===== src/rtl/core_pkg.sv =====
// Shared core sizing and the reorder-buffer entry layout.
package core_pkg;

  localparam int unsigned ROB_ENTRIES = 16;
  localparam int unsigned ISSUE_WIDTH = 2;
  localparam int unsigned PREGS       = 64;
  localparam int unsigned PHYS_TAG_W  = $clog2(PREGS);

  typedef logic [$clog2(ROB_ENTRIES)-1:0] rob_idx_t;

  typedef struct packed {
    logic                  valid;
    logic                  done;
    logic                  mispredict;
    logic [4:0]            arch_rd;
    logic [PHYS_TAG_W-1:0] dst_phys;
    logic [PHYS_TAG_W-1:0] old_phys;
  } rob_entry_t;

endpackage


===== src/rtl/reorder_buffer.sv =====
// In-order completion tracker: circular buffer with multi-lane alloc/complete/commit.
// Optional ROB_PERF_CNT_EN adds retired-lane and alloc-stall counters.
module reorder_buffer
  import core_pkg::*;
#(
  parameter int unsigned ENTRIES = ROB_ENTRIES,
  parameter int unsigned ISSUE_W = ISSUE_WIDTH,
  parameter int unsigned TAG_W   = PHYS_TAG_W,
  localparam int unsigned IDXW   = $clog2(ENTRIES)
) (
  input  logic                           clk,
  input  logic                           reset,
  input  logic [ISSUE_W-1:0]             alloc_req,
  input  logic [ISSUE_W-1:0][4:0]        alloc_arch_rd,
  input  logic [ISSUE_W-1:0][TAG_W-1:0]  alloc_dst_phys,
  input  logic [ISSUE_W-1:0][TAG_W-1:0]  alloc_old_phys,
  output logic                           alloc_ok,
  output logic [ISSUE_W-1:0][IDXW-1:0]   alloc_rob_idx,
  input  logic [ISSUE_W-1:0]             cpl_valid,
  input  logic [ISSUE_W-1:0][IDXW-1:0]   cpl_rob_idx,
  input  logic                           br_cpl_valid,
  input  logic [IDXW-1:0]                br_cpl_rob_idx,
  input  logic                           br_mispredict,
  output logic [ISSUE_W-1:0]             commit_valid,
  output logic [ISSUE_W-1:0][IDXW-1:0]   commit_idx,
  output logic [ISSUE_W-1:0][4:0]        commit_arch_rd,
  output logic [ISSUE_W-1:0][TAG_W-1:0]  commit_dst_phys,
  output logic [ISSUE_W-1:0][TAG_W-1:0]  commit_old_phys,
  output logic                           commit_clear_all,
`ifdef ROB_PERF_CNT_EN
  output logic [31:0]                    perf_commit_cnt,
  output logic [31:0]                    perf_stall_cnt,
`endif
  output logic                           rob_full,
  output logic                           rob_empty
);

  rob_entry_t      rob_q [ENTRIES];
  rob_entry_t      rob_d [ENTRIES];
  logic [IDXW-1:0] head_q, head_d, tail_q, tail_d;
  logic [IDXW:0]   count_q, count_d;

  // Lane i takes the slot after all lower requesting lanes.
  always_comb begin
    int unsigned n_req;
    n_req = 0;
    for (int i = 0; i < ISSUE_W; i++) begin
      alloc_rob_idx[i] = tail_q + IDXW'(n_req);
      n_req            = n_req + 32'(alloc_req[i]);
    end
    alloc_ok = ((ENTRIES - 32'(count_q)) >= n_req) && !commit_clear_all;
  end

  // A mispredicted branch ends the retire group: nothing younger retires with it.
  always_comb begin
    logic            prev_ok, prev_mis;
    logic [IDXW-1:0] idx;
    prev_ok  = 1'b1;
    prev_mis = 1'b0;
    for (int k = 0; k < ISSUE_W; k++) begin
      idx                = head_q + IDXW'(k);
      commit_valid[k]    = prev_ok & !prev_mis & rob_q[idx].valid & rob_q[idx].done;
      prev_ok            = commit_valid[k];
      prev_mis           = rob_q[idx].mispredict;
      commit_idx[k]      = commit_valid[k] ? idx : '0;
      commit_arch_rd[k]  = commit_valid[k] ? rob_q[idx].arch_rd : '0;
      commit_dst_phys[k] = commit_valid[k] ? rob_q[idx].dst_phys : '0;
      commit_old_phys[k] = commit_valid[k] ? rob_q[idx].old_phys : '0;
    end
    commit_clear_all = commit_valid[0] & rob_q[head_q].mispredict;
  end

  assign rob_full  = (count_q == (IDXW+1)'(ENTRIES));
  assign rob_empty = (count_q == '0);

  always_comb begin
    logic [IDXW:0] n_commit, n_alloc;
    rob_d    = rob_q;
    head_d   = head_q;
    tail_d   = tail_q;
    count_d  = count_q;
    n_commit = '0;
    n_alloc  = '0;
    if (commit_clear_all) begin
      for (int i = 0; i < ENTRIES; i++) rob_d[i] = '0;
      head_d  = '0;
      tail_d  = '0;
      count_d = '0;
    end else begin
      for (int k = 0; k < ISSUE_W; k++) begin
        if (cpl_valid[k] && rob_q[cpl_rob_idx[k]].valid) rob_d[cpl_rob_idx[k]].done = 1'b1;
      end
      if (br_cpl_valid && rob_q[br_cpl_rob_idx].valid) begin
        rob_d[br_cpl_rob_idx].done       = 1'b1;
        rob_d[br_cpl_rob_idx].mispredict = br_mispredict;
      end
      for (int k = 0; k < ISSUE_W; k++) begin
        if (commit_valid[k]) begin
          rob_d[commit_idx[k]].valid = 1'b0;
          n_commit                   = n_commit + 1'b1;
        end
      end
      if (alloc_ok) begin
        for (int i = 0; i < ISSUE_W; i++) begin
          if (alloc_req[i]) begin
            rob_d[alloc_rob_idx[i]] = '{valid: 1'b1, done: 1'b0, mispredict: 1'b0,
                                        arch_rd: alloc_arch_rd[i],
                                        dst_phys: alloc_dst_phys[i],
                                        old_phys: alloc_old_phys[i]};
            n_alloc = n_alloc + 1'b1;
          end
        end
      end
      head_d  = head_q + n_commit[IDXW-1:0];
      tail_d  = tail_q + n_alloc[IDXW-1:0];
      count_d = count_q + n_alloc - n_commit;
    end
  end

  always_ff @(posedge clk or posedge reset) begin
    if (reset) begin
      for (int i = 0; i < ENTRIES; i++) rob_q[i] <= '0;
      head_q  <= '0;
      tail_q  <= '0;
      count_q <= '0;
    end else begin
      rob_q   <= rob_d;
      head_q  <= head_d;
      tail_q  <= tail_d;
      count_q <= count_d;
    end
  end

`ifdef ROB_PERF_CNT_EN
  logic [31:0] perf_commit_q, perf_commit_d, perf_stall_q, perf_stall_d;

  always_comb begin
    perf_commit_d = perf_commit_q;
    for (int k = 0; k < ISSUE_W; k++) perf_commit_d = perf_commit_d + 32'(commit_valid[k]);
    perf_stall_d = perf_stall_q + 32'((|alloc_req) && !alloc_ok);
  end

  always_ff @(posedge clk or posedge reset) begin
    if (reset) begin
      perf_commit_q <= '0;
      perf_stall_q  <= '0;
    end else begin
      perf_commit_q <= perf_commit_d;
      perf_stall_q  <= perf_stall_d;
    end
  end

  assign perf_commit_cnt = perf_commit_q;
  assign perf_stall_cnt  = perf_stall_q;
`endif

endmodule


===== config.mk =====
export PLATFORM = ihp-sg13g2
export DESIGN_NAME = reorder_buffer
export DESIGN_NICKNAME = d
export VERILOG_FILES = /design/src/rtl/core_pkg.sv /design/src/rtl/reorder_buffer.sv
export SDC_FILE = /design/constraint.sdc
export NUM_CORES = 1
export LEC_CHECK = 0
export ABC_AREA = 1
export BUFFER_PORTS_ARGS = -buffer_cell sg13g2_buf_2
export CORE_ASPECT_RATIO = 1.25
export CORE_MARGIN = 35
export CORE_UTILIZATION = 50
export CTS_BUF_LIST = sg13g2_buf_8
export CTS_CLUSTER_DIAMETER = 40
export DETAILED_ROUTE_END_ITERATION = 6
export HOLD_SLACK_MARGIN = 0.03
export PLACE_DENSITY_LB_ADDON = 0.1
export SETUP_SLACK_MARGIN = 0.02
export SYNTH_ARGS = -nofsm -noshare
export SYNTH_HDL_FRONTEND = slang
export SYNTH_SLANG_ARGS = --single-unit

===== constraint.sdc =====
create_clock -name clk -period 6.05 [get_ports clk]
set_clock_uncertainty 0.2 [all_clocks]
set_input_delay 0.605 -clock clk [delete_from_list [all_inputs] [get_ports clk]]
set_output_delay 0.605 -clock clk [all_outputs]
set_load 0.01 [all_outputs]

==> results, run 1 <==
- The flow ran to the end, but the final reports show violations.
- The final reports fail on max-fanout violations.
- Sequential cells were found to cover 36.6% of the synthesized design area.
- Max-cap violations in this run came to 0.
- The critical register-to-register path startpoint is head_q[1].
- The worst setup path is captured at an output port.
- Summing every instance area after synthesis gives 44600 um2.
- Relative to the synthesized area, the layout overhead comes to 9.99%.
- Before antenna repair, the detailed router went through 5 iterations.
- After clock tree synthesis, the clock-pin slew on the worst setup and hold paths is roughly 30 ps.
- The routed layout has between 30000 and 40000 vias.
- After synthesis the netlist holds a flip-flop and latch count of around 330.
- Together, buffers and inverters on the worst path number 6.
- The startpoint identified for the worst hold timing path is rob_q[297].
- For this design the static power due to leakage is 2600 nW.
- The routed design could run at a clock period as short as around 4200 ps.
- The setup TNS after final layout is 0 ps.
- The number of antenna diodes in the final layout is 0.
- The ratio of routed vias to standard cells is around 7.4.
- The synthesized instance count is 3678.
- The first routing iteration left 3214 violations.
- The total number of H-tree levels is 4.
- The most used cell along the critical path is buf_1.
- In this run, flip-flops and latches consume 39.1% of the power.
- The area of the die is about 140000 um2.
- A synthesized cell averages 12.1 um2.
- The number of library cell types mapped by synthesis is 34.
- For this block, the routed nets add up to 150000 um of wire.
- The number of nets produced by synthesis is 3732.
- The power after layout is 11.8 mW.
- For this design the ratio of total power to cell area is between 200 and 250 nW/um2.
- The measured slew at the worst slew-check pin is 640 ps.
- The sum of net half-perimeters after detailed placement is 119000 um.
- The detail route stage leaves a number of antenna-violating nets equal to 0.
- After clock tree synthesis, the repair step resized 0 gates.
- In this run the count of I/O pins placed on the die edge is 110.
- In this run the worst path has a maximum fanout of 8.
- The count of input and output buffers is 109.
- The design received a total of 0 well taps at floorplan.
- The internal cell power is roughly 7 mW.
- The number of pins with negative max-slew slack in the final report is 0.
- The post-detailed-route DRC marker count is 0.
- The tree built by TritonCTS fans out to 333 sinks.
- In the finished design, the share of the clock period the worst path needs comes to between 60% and 70%.
- The global placer's final weighted congestion is 0.594.
- The maximum clock path buffer count is 3.
- The final-report hold violation count came to 0.
- The slowest stage of the critical path belongs to the cell xnor2_1.
- The count of buffers added by post-CTS timing repair for setup is 0.
- In this run switching power makes up 41.3% of total power.
- The worst path required time is 5240 ps.
- The maximum number of pins on one net before global-route repair is 17.
- The tightest min-delay check is of the register to register type.
- The critical path start-end classification is register to output port.
- Traced cell by cell, the critical path runs through buf_1, nand2_2, buf_1, buf_1, xnor2_1, nor2b_1, nand2_1, nand2_1, nand2_1, nand2_2, nand3_1, buf_1, buf_1, a21oi_1, buf_2.
- The total of endpoints with negative setup slack in the final report is 0.
- The die is 404 um tall.
- Clock latency on the worst-skew pair, taken at its later pin, is about 370 ps.
- TritonCTS built the clock tree.
- Cells with a size suffix above 1 make up 6.88% of the layout.
- The most used flip-flop cell after synthesis is dfrbpq_1.
- The initial utilization of the core area, before any placement, comes to 50.8%.
- The part of the power in the clock network is 18.3%.
- The number of buffers inserted by hold repair at cts is 0.
- The number of antenna violations at the first check in global routing is 0.
- The peak supply drop is 6.46 mV.
- After detailed routing, the average wire length per cell comes to 36.9 um.
- The power share of the combinational group is 42.6%.
- The total overflow left after global routing is 0.
- In this run the horizontal extent of the chip is 337 um.
- The net switching component of the power is 4.89 mW.
- The worst setup path is launched from a register.
- Leaving out fill and tap cells, the most frequent cell in the layout is o21ai_1.
- The global-route wire length before repair is 216000 um.
- For the worst setup path, the data arrival time is 3380 ps.
- The tree is rooted in a buf_8.
- Global routing used 13.8% of the available tracks.
- The max-fanout violation count is 1.
- The category of cells accounting for the largest share of critical-path delay is buffers and inverters.
- The floorplan step defined a core boundary enclosing around 90000 um2.
- The via count of the first global-routing pass is 27300.
- Setup repair after global routing left no endpoint under its margin.
- In the layout the commonest cells are o21ai_1, nand2_1, buf_1.
- In this run the worst setup path begins at head_q[1].
- Derived from the worst setup path, the maximum achievable clock frequency is 239 MHz.
- Clock tree synthesis inserted a total of 92 buffers.
- The largest single stage delay on the critical path is 390 ps.
- The number of nets in the finished design is 4051.
- The placement row count is 87.
- Measured against its own limit, the worst slew margin works out to 74.5%.
- The total of warnings raised by yosys is 1.
==> worst min-delay path: stages (launching register included) <==
cell      delay, ps
dfrbpq_1        180
nand2_1          40
a21oi_1          50
==> path summary, 6_finish.rpt <==
path                                      end  slack (ps)  cells after the start
min                                rob_q[297]         110                      2
max in group asynchronous          count_q[0]        3730                      8
max reg2reg                         rob_q[72]        2160                     22
max                        commit_dst_phys[8]        1860                     15
min reg2reg                        rob_q[297]         110                      2
min in group asynchronous          rob_q[227]         320                      2
==> cell families (layout without fill, tap and decap cells) <==
kind of cell	count (synthesis)	count (layout)	share of synthesized area (%)
compound gates	1253	1253	26.8
xor+xnor	8	8	0.260
buf+inv	562	938	9.15
flops	333	333	36.6
mux	1	1	0.0407
simple gates	1521	1521	27.2
==> state kept, by name (all words and copies together) (netlist names) <==
name,count
tail_q,4
head_q,4
count_q,5
rob_q,320
==> synthesized netlist by cell type, types with 7 or more instances <==
master    number  area share, %
nor3_1        39           0.79
a21o_1         9           0.26
nand2_1      513            8.3
buf_8          9           0.48
nand4_1       23           0.56
nor4_1         9           0.22
a21oi_1      454            9.2
buf_1        331            5.4
nand2_2       10           0.24
dfrbpq_1     333             37
buf_4          7           0.23
nor2_1       470            7.6
a22oi_1      219            5.3
o21ai_1      544             11
nor2b_1       28           0.57
nand3_1      407            8.3
buf_2         45           0.92
inv_1        165            2.0
nor2_2         8           0.20
a221oi_1      24           0.78
==> area by class of cell <==
class	instances	area, um2
fillers	5190	38700
multi-input cells	2783	24200
flip-flops and latches	333	16300
repair buffers	617	4680
clock buffers	109	2570
inverters	170	958
clock inverters	42	332
==> routing by layer <==
layer   global-route usage, %  up-vias  routed length (um)  part of all wire (%)
Metal1                      -    13700                   -                     -
Metal2                   33.0    14200               65600                    44
Metal3                   20.6     2181               62100                    42
Metal4                   2.80      123               20400                    14
Metal5                  0.221        -                1460                  0.98
==> stage by stage <==
stage          hold slack (ps)  cells  cell area, um2  util [%]  setup WS (ps)
6_report                   106   4054           49100      55.9           1860
5_1_grt                    129   4054           49100      55.9           1700
4_1_cts                    108   4054           49100      55.9           1970
3_5_place_dp              98.8   3903           46200      52.6           2310
3_3_place_gp              96.9   3903           46200      52.6           2420
2_1_floorplan             71.5   3678           44600         -           2210
==> power groups by stage <==
stage / Clock [mW] / Combinational, mW / Sequential (mW)
floorplan: 0 / 3.28 / 4.36
global placement: 0 / 4.79 / 4.63
detailed placement: 0 / 4.89 / 4.64
CTS: 2.15 / 4.92 / 4.62
global route: 2.26 / 5.47 / 4.69
finish: 2.17 / 5.04 / 4.63
Power figures use the tool's default switching activity.
==> inputs of run 2 (changes only) <==
==> constraint.sdc (replaced) <==
create_clock -name clk -period 4.3 [get_ports clk]
set_clock_uncertainty 0.2 [all_clocks]
set_input_delay 0.43 -clock clk [delete_from_list [all_inputs] [get_ports clk]]
set_output_delay 0.43 -clock clk [all_outputs]
set_load 0.01 [all_outputs]
==> results, run 2 (synthesis gave the netlist of run 1 again) <==
- The total number of tap cells is 0 (unchanged).
- The total routed wire length on the Metal2 layer is 66100 um (+0.85%).
- The post-layout minimum cycle time is 3690 ps.
- The run finished, with violations left.
- The placed cell count came to 3912 (+0.23%).
- In the final layout, the registers with the most flip-flops are rob_q x320, count_q x5.
- The maximum number of pins on one net before global-route repair is 17 (unchanged).
- The post-route fraction of the period consumed by the critical path is 85.8%.
- The first-pass iteration count of the detailed router is 5 (unchanged).
- The number of nets in the finished design came to 4060 (+0.22%).
- The number of buffers inserted by hold repair at cts is 0 (unchanged).
- The number of nets with antenna violations after detailed routing is 0 (unchanged).
- The area growth from synthesis to layout is 9.99% (unchanged).
- The total number of vias is 30200 (+0.16%).
- The number of flip-flops under the largest register name is 320 (unchanged).
- The total global routing overflow came to 0 (unchanged).
- The peak supply drop is 9.51 mV (+47%).
- The count of max-cap constraint violations came to 0 (unchanged).
- The clock root buffer master is buf_8.
- The total number of H-tree levels is 4 (unchanged).
- The starting utilization of the core area came to 50.8% (unchanged).
- By startpoint and endpoint, the worst setup path is classified as register to output port.
- The post-route non-filler standard cell count is 4062 (+0.20%).
- The length of routed Metal3 wiring is 63100 um (+1.6%).
- The worst path buffer plus inverter count is 5 (-1).
- The master of the slowest instance on the critical path is xnor2_1.
- The most used cell along the critical path is buf_1.
- The count of instances resized after the clock tree is built is 0 (unchanged).
- The worst endpoint data arrival time is 3060 ps (-320 ps).
- The total length of routed wires is 150000 um (+0.35%).
- The power after layout was 16.7 mW (+41%).
- The ratio of routed vias to standard cells came to 7.44 (about the same).
- The Metal4 wirelength from detailed routing is 20100 um (-1.5%).
- The worst-skew pair later-pin latency is 360 ps (about the same).
- The number of buffers inserted during clock tree synthesis was 92 (unchanged).
- The worst setup path is captured at an output port.
- The number of antenna cells inserted came to 0 (unchanged).
- The DRC violation total after the first TritonRoute iteration is 3030 (-5.7%).
- The sum of net half-perimeters after detailed placement is 120000 um (+0.55%).
- The y dimension of the die was 404 um (unchanged).
- The global-route usage over all layers is 13.9% (+0.062 points).
- The cell area after layout came to 49100 um2 (unchanged).
- The global-route wire length before repair is 217000 um (+0.60%).
- The signal on the critical path passes through buf_1, nand2_2, buf_1, xnor2_1, nor2b_1, nand2_1, nand2_1, nand2_1, nand2_2, nand3_1, buf_1, buf_1, a21oi_1, buf_2.
- The share of post-route cells with drive strength above 1 is 7.07% (+0.18 points).
- The highest fanout seen on the critical path is 8 (unchanged).
- The number of ports placed on the die boundary is 110 (unchanged).
- The tightest slew margin relative to the limit was 80.8% (+6.3 points).
- The placement row count is 87 (unchanged).
- The number of pins with negative max-slew slack in the final report came to 0 (unchanged).
- The core footprint is 87800 um2 (unchanged).
- The category of cells accounting for the largest share of critical-path delay is buffers and inverters.
- In this run the most used layer during global routing was Metal2.
- The clock slew seen by the registers of the worst setup and hold paths came to 30 ps (about the same).
- The post-route worst hold slack was 117 ps (+10.4 ps).
- The via count of the first global-routing pass is 27300 (-0.095%).
- The horizontal die dimension was 337 um (unchanged).
- The final-report hold violation count was 0 (unchanged).
- The total of endpoints with negative setup slack in the final report is 0 (unchanged).
- The global routing Metal4 resource utilization is 2.75% (-0.052 points).
- The measured slew at the worst slew-check pin was 481 ps (-159 ps).
- The clock tree from TritonCTS is built.
- The post-detailed-route DRC marker count was 0 (unchanged).
- The peak per-stage delay on the critical path was 330 ps (-60 ps).
- The total power divided by cell area is 340 nW/um2 (+41%).
- The global placer's final weighted congestion is 0.595 (+0.25%).
- The number of antenna violations at the first check in global routing is 0 (unchanged).
- Leaving out fill and tap cells, the most frequent cell in the layout is o21ai_1.
- For this run, the top clock speed supported by timing is between 200 and 300 MHz.
- The setup TNS after final layout is 0 ps (unchanged).
- The number of clock sinks is 333 (unchanged).
- The count of buffers added by post-CTS timing repair for setup is 0 (unchanged).
- The count of input and output buffers is 109 (unchanged).
- The area of the die is 136000 um2 (unchanged).
- The maximum clock path buffer count is 3 (unchanged).
- STA classifies the critical path startpoint as a register.
- Setup repair after global routing left no endpoint under its margin.
- The fraction of Metal3 tracks used by global routing is 20.8% (+0.24 points).
- The path class of the tightest hold or removal check is register to register.
- The global routing usage on Metal2 is 33.1% (+0.16 points).
- The routed wire length per instance is 36.9 um (+0.16%).
- The max-fanout violation count is 1 (unchanged).
- The library cells used most frequently in the layout, excluding fill and tap cells, are o21ai_1, nand2_1, buf_1.
- The worst path required time is 3670 ps (-1570 ps).
- The checks that failed: max-fanout violations.
- The cell area reported after detailed placement was 46200 um2 (+0.17%).
- More flip-flops sit in one register than any other, and that register is rob_q.
- The static leakage came to 2600 nW (about the same).
## run 2: where the power goes
group | switching, mW | internal (mW) | total (mW)
logic | 5.03 | 2.18 | 7.21
clock network | 1.15 | 1.83 | 2.98
registers | 0.786 | 5.70 | 6.48
## run 2: per-stage QoR
step	utilization (%)	setup WS (ps)
finish	55.9	611
global placement	52.7	1140
global route	55.9	343
floorplan	-	631
CTS	55.9	672
detailed placement	52.7	976
## run 2: worst min-delay path, cell delays in order, from the launching register on
cell      delay, ps
dfrbpq_1        180
nand2_1          40
a21oi_1          50
## run 2: final cells by class
class	count	area, um2
clock buffer	104	2450
clock inverter	46	370
fill	5223	38700
inverter	170	958
multi-input combinational	2783	24200
sequential	333	16300
timing repair buffer	626	4760
## run 2: path summary, 6_finish.rpt
path                             from            endpoint  slack, ps  cells past startpoint
hold / removal             rob_q[317]          rob_q[317]        120                      2
min in group asynchronous       reset           rob_q[70]        140                      2
hold reg to reg            rob_q[317]          rob_q[317]        120                      2
setup / recovery            head_q[0]  commit_dst_phys[7]        610                     14
setup reg to reg            head_q[0]          rob_q[283]        800                     17
max in group asynchronous       reset           head_q[0]       2570                      7
## run 2: routing by layer
layer / up-vias / share of wire [%]
Metal4: 58 / 13
Metal5: - / 0.48
Metal3: 2265 / 42
Metal1: 13700 / -
Metal2: 14200 / 44
==> inputs of run 3 (changes only) <==
--- a/config.mk
+++ b/config.mk
@@ -7,7 +7,6 @@
 export LEC_CHECK = 0
 export ABC_AREA = 1
 export BUFFER_PORTS_ARGS = -buffer_cell sg13g2_buf_2
-export CORE_ASPECT_RATIO = 1.25
 export CORE_MARGIN = 35
 export CORE_UTILIZATION = 50
 export CTS_BUF_LIST = sg13g2_buf_8
==> results, run 3 (synthesis gave the netlist of run 1 again) <==
- The depth of the worst register-to-register path came to 20 (+3).
- The maximum number of pins on one net before global-route repair is 17 (unchanged).
- The routed wire length per instance is 36.1 um (-2.2%).
- The total of endpoints with negative setup slack in the final report is 0 (unchanged).
- The share of post-route cells with drive strength above 1 came to 7.76% (+0.69 points).
- The tightest slew margin relative to the limit is 75.7% (-5.1 points).
- The cell that appears most often on the critical path is buf_1.
- The worst endpoint data arrival time came to 3190 ps (+130 ps).
- The master of the slowest instance on the critical path is dfrbpq_1.
- The global placer's final weighted congestion came to 0.569 (-4.4%).
- The number of instances on the worst hold path is 2 (unchanged).
- The count of buffers added by post-CTS timing repair for setup was 0 (unchanged).
- The tightest min-delay check is of the register to register type.
- The number of nets in the finished design is 4079 (+0.47%).
- The static leakage is 2600 nW (+0.11%).
- The worst path required time was 3670 ps (about the same).
- Setup repair after global routing left no endpoint under its margin.
- The count of input and output buffers was 109 (unchanged).
- The number of antenna cells inserted came to 0 (unchanged).
- The final cell utilization of the core is 56.5% (+0.58 points).
- The total number of tap cells is 0 (unchanged).
- The via count of the first global-routing pass is 27400 (+0.20%).
- In the layout the commonest cells are o21ai_1, nand2_1, buf_1.
- The count of max-cap constraint violations is 0 (unchanged).
- More flip-flops sit in one register than any other, and that register is rob_q.
- The number of flip-flops under the largest register name is 320 (unchanged).
- The number of antenna violations at the first check in global routing was 0 (unchanged).
- The setup TNS after final layout was 0 ps (unchanged).
- The total length of routed wires is 148000 um (-1.3%).
- The leading cell type in the layout, fill and taps excluded is o21ai_1.
- The smallest setup slack after layout is 481 ps (-131 ps).
- The post-route non-filler standard cell count is 4099 (+0.91%).
- The sum of net half-perimeters after detailed placement is 117000 um (-2.5%).
- The total power divided by cell area is 344 nW/um2 (+1.2%).
- The final reports fail on max-fanout violations.
- The flow ran to the end, but the final reports show violations.
- The post-detailed-route DRC marker count is 0 (unchanged).
- The placed cell count is 3917 (+0.13%).
- The clock slew seen by the registers of the worst setup and hold paths was 30 ps (about the same).
- The minimum setup slack after placement is 1040 ps (+67.8 ps).
- The placement row count came to 78 (-10%).
- The measured slew at the worst slew-check pin is 608 ps (+127 ps).
- STA classifies the critical path endpoint as an output port.
- TritonCTS built the clock tree.
- The ratio of routed vias to standard cells is 7.38 (-0.77%).
- Traced cell by cell, the critical path runs through buf_1, inv_4, nor2_2, buf_1, buf_1, buf_1, buf_1, buf_1, buf_1, buf_1, a22oi_1, nand3_1, nand3_1, a21oi_1, buf_2.
- The number of nets with antenna violations after detailed routing is 0 (unchanged).
- The worst setup path is launched from a register.
- The core footprint is 88000 um2 (+0.30%).
- The number of buffers inserted during clock tree synthesis is 106 (+15%).
- The global-route wire length before repair is 214000 um (-1.1%).
- The total global routing overflow is 0 (unchanged).
- The maximum clock path buffer count is 3 (unchanged).
- The highest fanout seen on the critical path is 8 (unchanged).
- The max-fanout violation count is 1 (unchanged).
- The number of pins with negative max-slew slack in the final report is 0 (unchanged).
- The starting utilization of the core area is 50.7% (-0.15 points).
- The largest registers in the layout are rob_q x320, count_q x5.
- The peak per-stage delay on the critical path is 240 ps (-90 ps).
- The area growth from synthesis to layout is 11.5%.
- The number of ports placed on the die boundary is 110 (unchanged).
- The worst-skew pair later-pin latency is 400 ps (+40 ps).
- The total number of H-tree levels came to 4 (unchanged).
- The final-report hold violation count is 0 (unchanged).
- The clock root buffer master is buf_8.
- The global-route usage over all layers is 13.6% (-0.26 points).
- The horizontal die dimension was 369 um (+9.4%).
- The number of buffers inserted by hold repair at cts was 0 (unchanged).
- The first-pass iteration count of the detailed router is 5 (unchanged).
- The post-route fraction of the period consumed by the critical path is 88.8% (+3.0 points).
- The peak supply drop is 12.5 mV (+32%).
- The maximum frequency from static timing analysis was 262 MHz (-3.4%).
- The count of instances resized after the clock tree is built came to 0 (unchanged).
- The critical path start-end classification is register to output port.
- The area of the die came to 136000 um2 (-0.19%).
- The post-layout minimum cycle time is 3820 ps (+131 ps).
- The y dimension of the die is 369 um (-8.7%).
- The total number of vias is 30300 (+0.13%).
- The number of clock sinks is 333 (unchanged).
- The DRC violation total after the first TritonRoute iteration came to 2808 (-7.3%).
==> run 3: final timing paths <==
check / start / end / slack [ps]
setup / recovery: head_q[1] / commit_old_phys[3] / 480
hold / removal: rob_q[197] / rob_q[197] / 110
setup reg to reg: head_q[1] / rob_q[160] / 950
hold reg to reg: rob_q[197] / rob_q[197] / 110
max in group asynchronous: reset / rob_q[18] / 2530
min in group asynchronous: reset / rob_q[310] / 330
==> run 3: cell type report <==
type | count | area [um2]
fillers | 5119 | 38300
inverters | 170 | 958
repair buffers | 631 | 4810
clock inverters | 54 | 406
clock buffers | 128 | 3020
multi-input cells | 2783 | 24200
flip-flops and latches | 333 | 16300
==> run 3: where the power goes <==
part | switching [mW] | internal (mW)
Clock | 1.23 | 2.24
Sequential | 0.828 | 5.70
Combinational | 4.93 | 2.18
Total | 6.98 | 10.1
==> run 3: critical path, delay by kind of cell, from the launching register on <==
family | cells | cell delay, ps
flip-flops | 1 | 240
buffers and inverters | 10 | 1920
AO/OA/AOI/OAI | 2 | 350
AND/OR/NAND/NOR | 3 | 260
==> run 3: layer usage <==
layer	wire [um]	up-vias	global-route usage, %
Metal4	17500	83	1.80
Metal5	1030	-	0.152
Metal1	-	13700	-
Metal3	64100	2207	21.2
Metal2	65500	14200	32.5
==> run 3: metrics by stage <==
stage	hold slack [ps]	cell area (um2)	power (mW)
2_1_floorplan	71.5	44600	10.8
3_3_place_gp	95.0	46300	13.3
3_5_place_dp	96.9	46300	13.4
4_1_cts	74.4	49700	16.9
5_1_grt	58.5	49700	17.9
6_report	105	49700	17.1
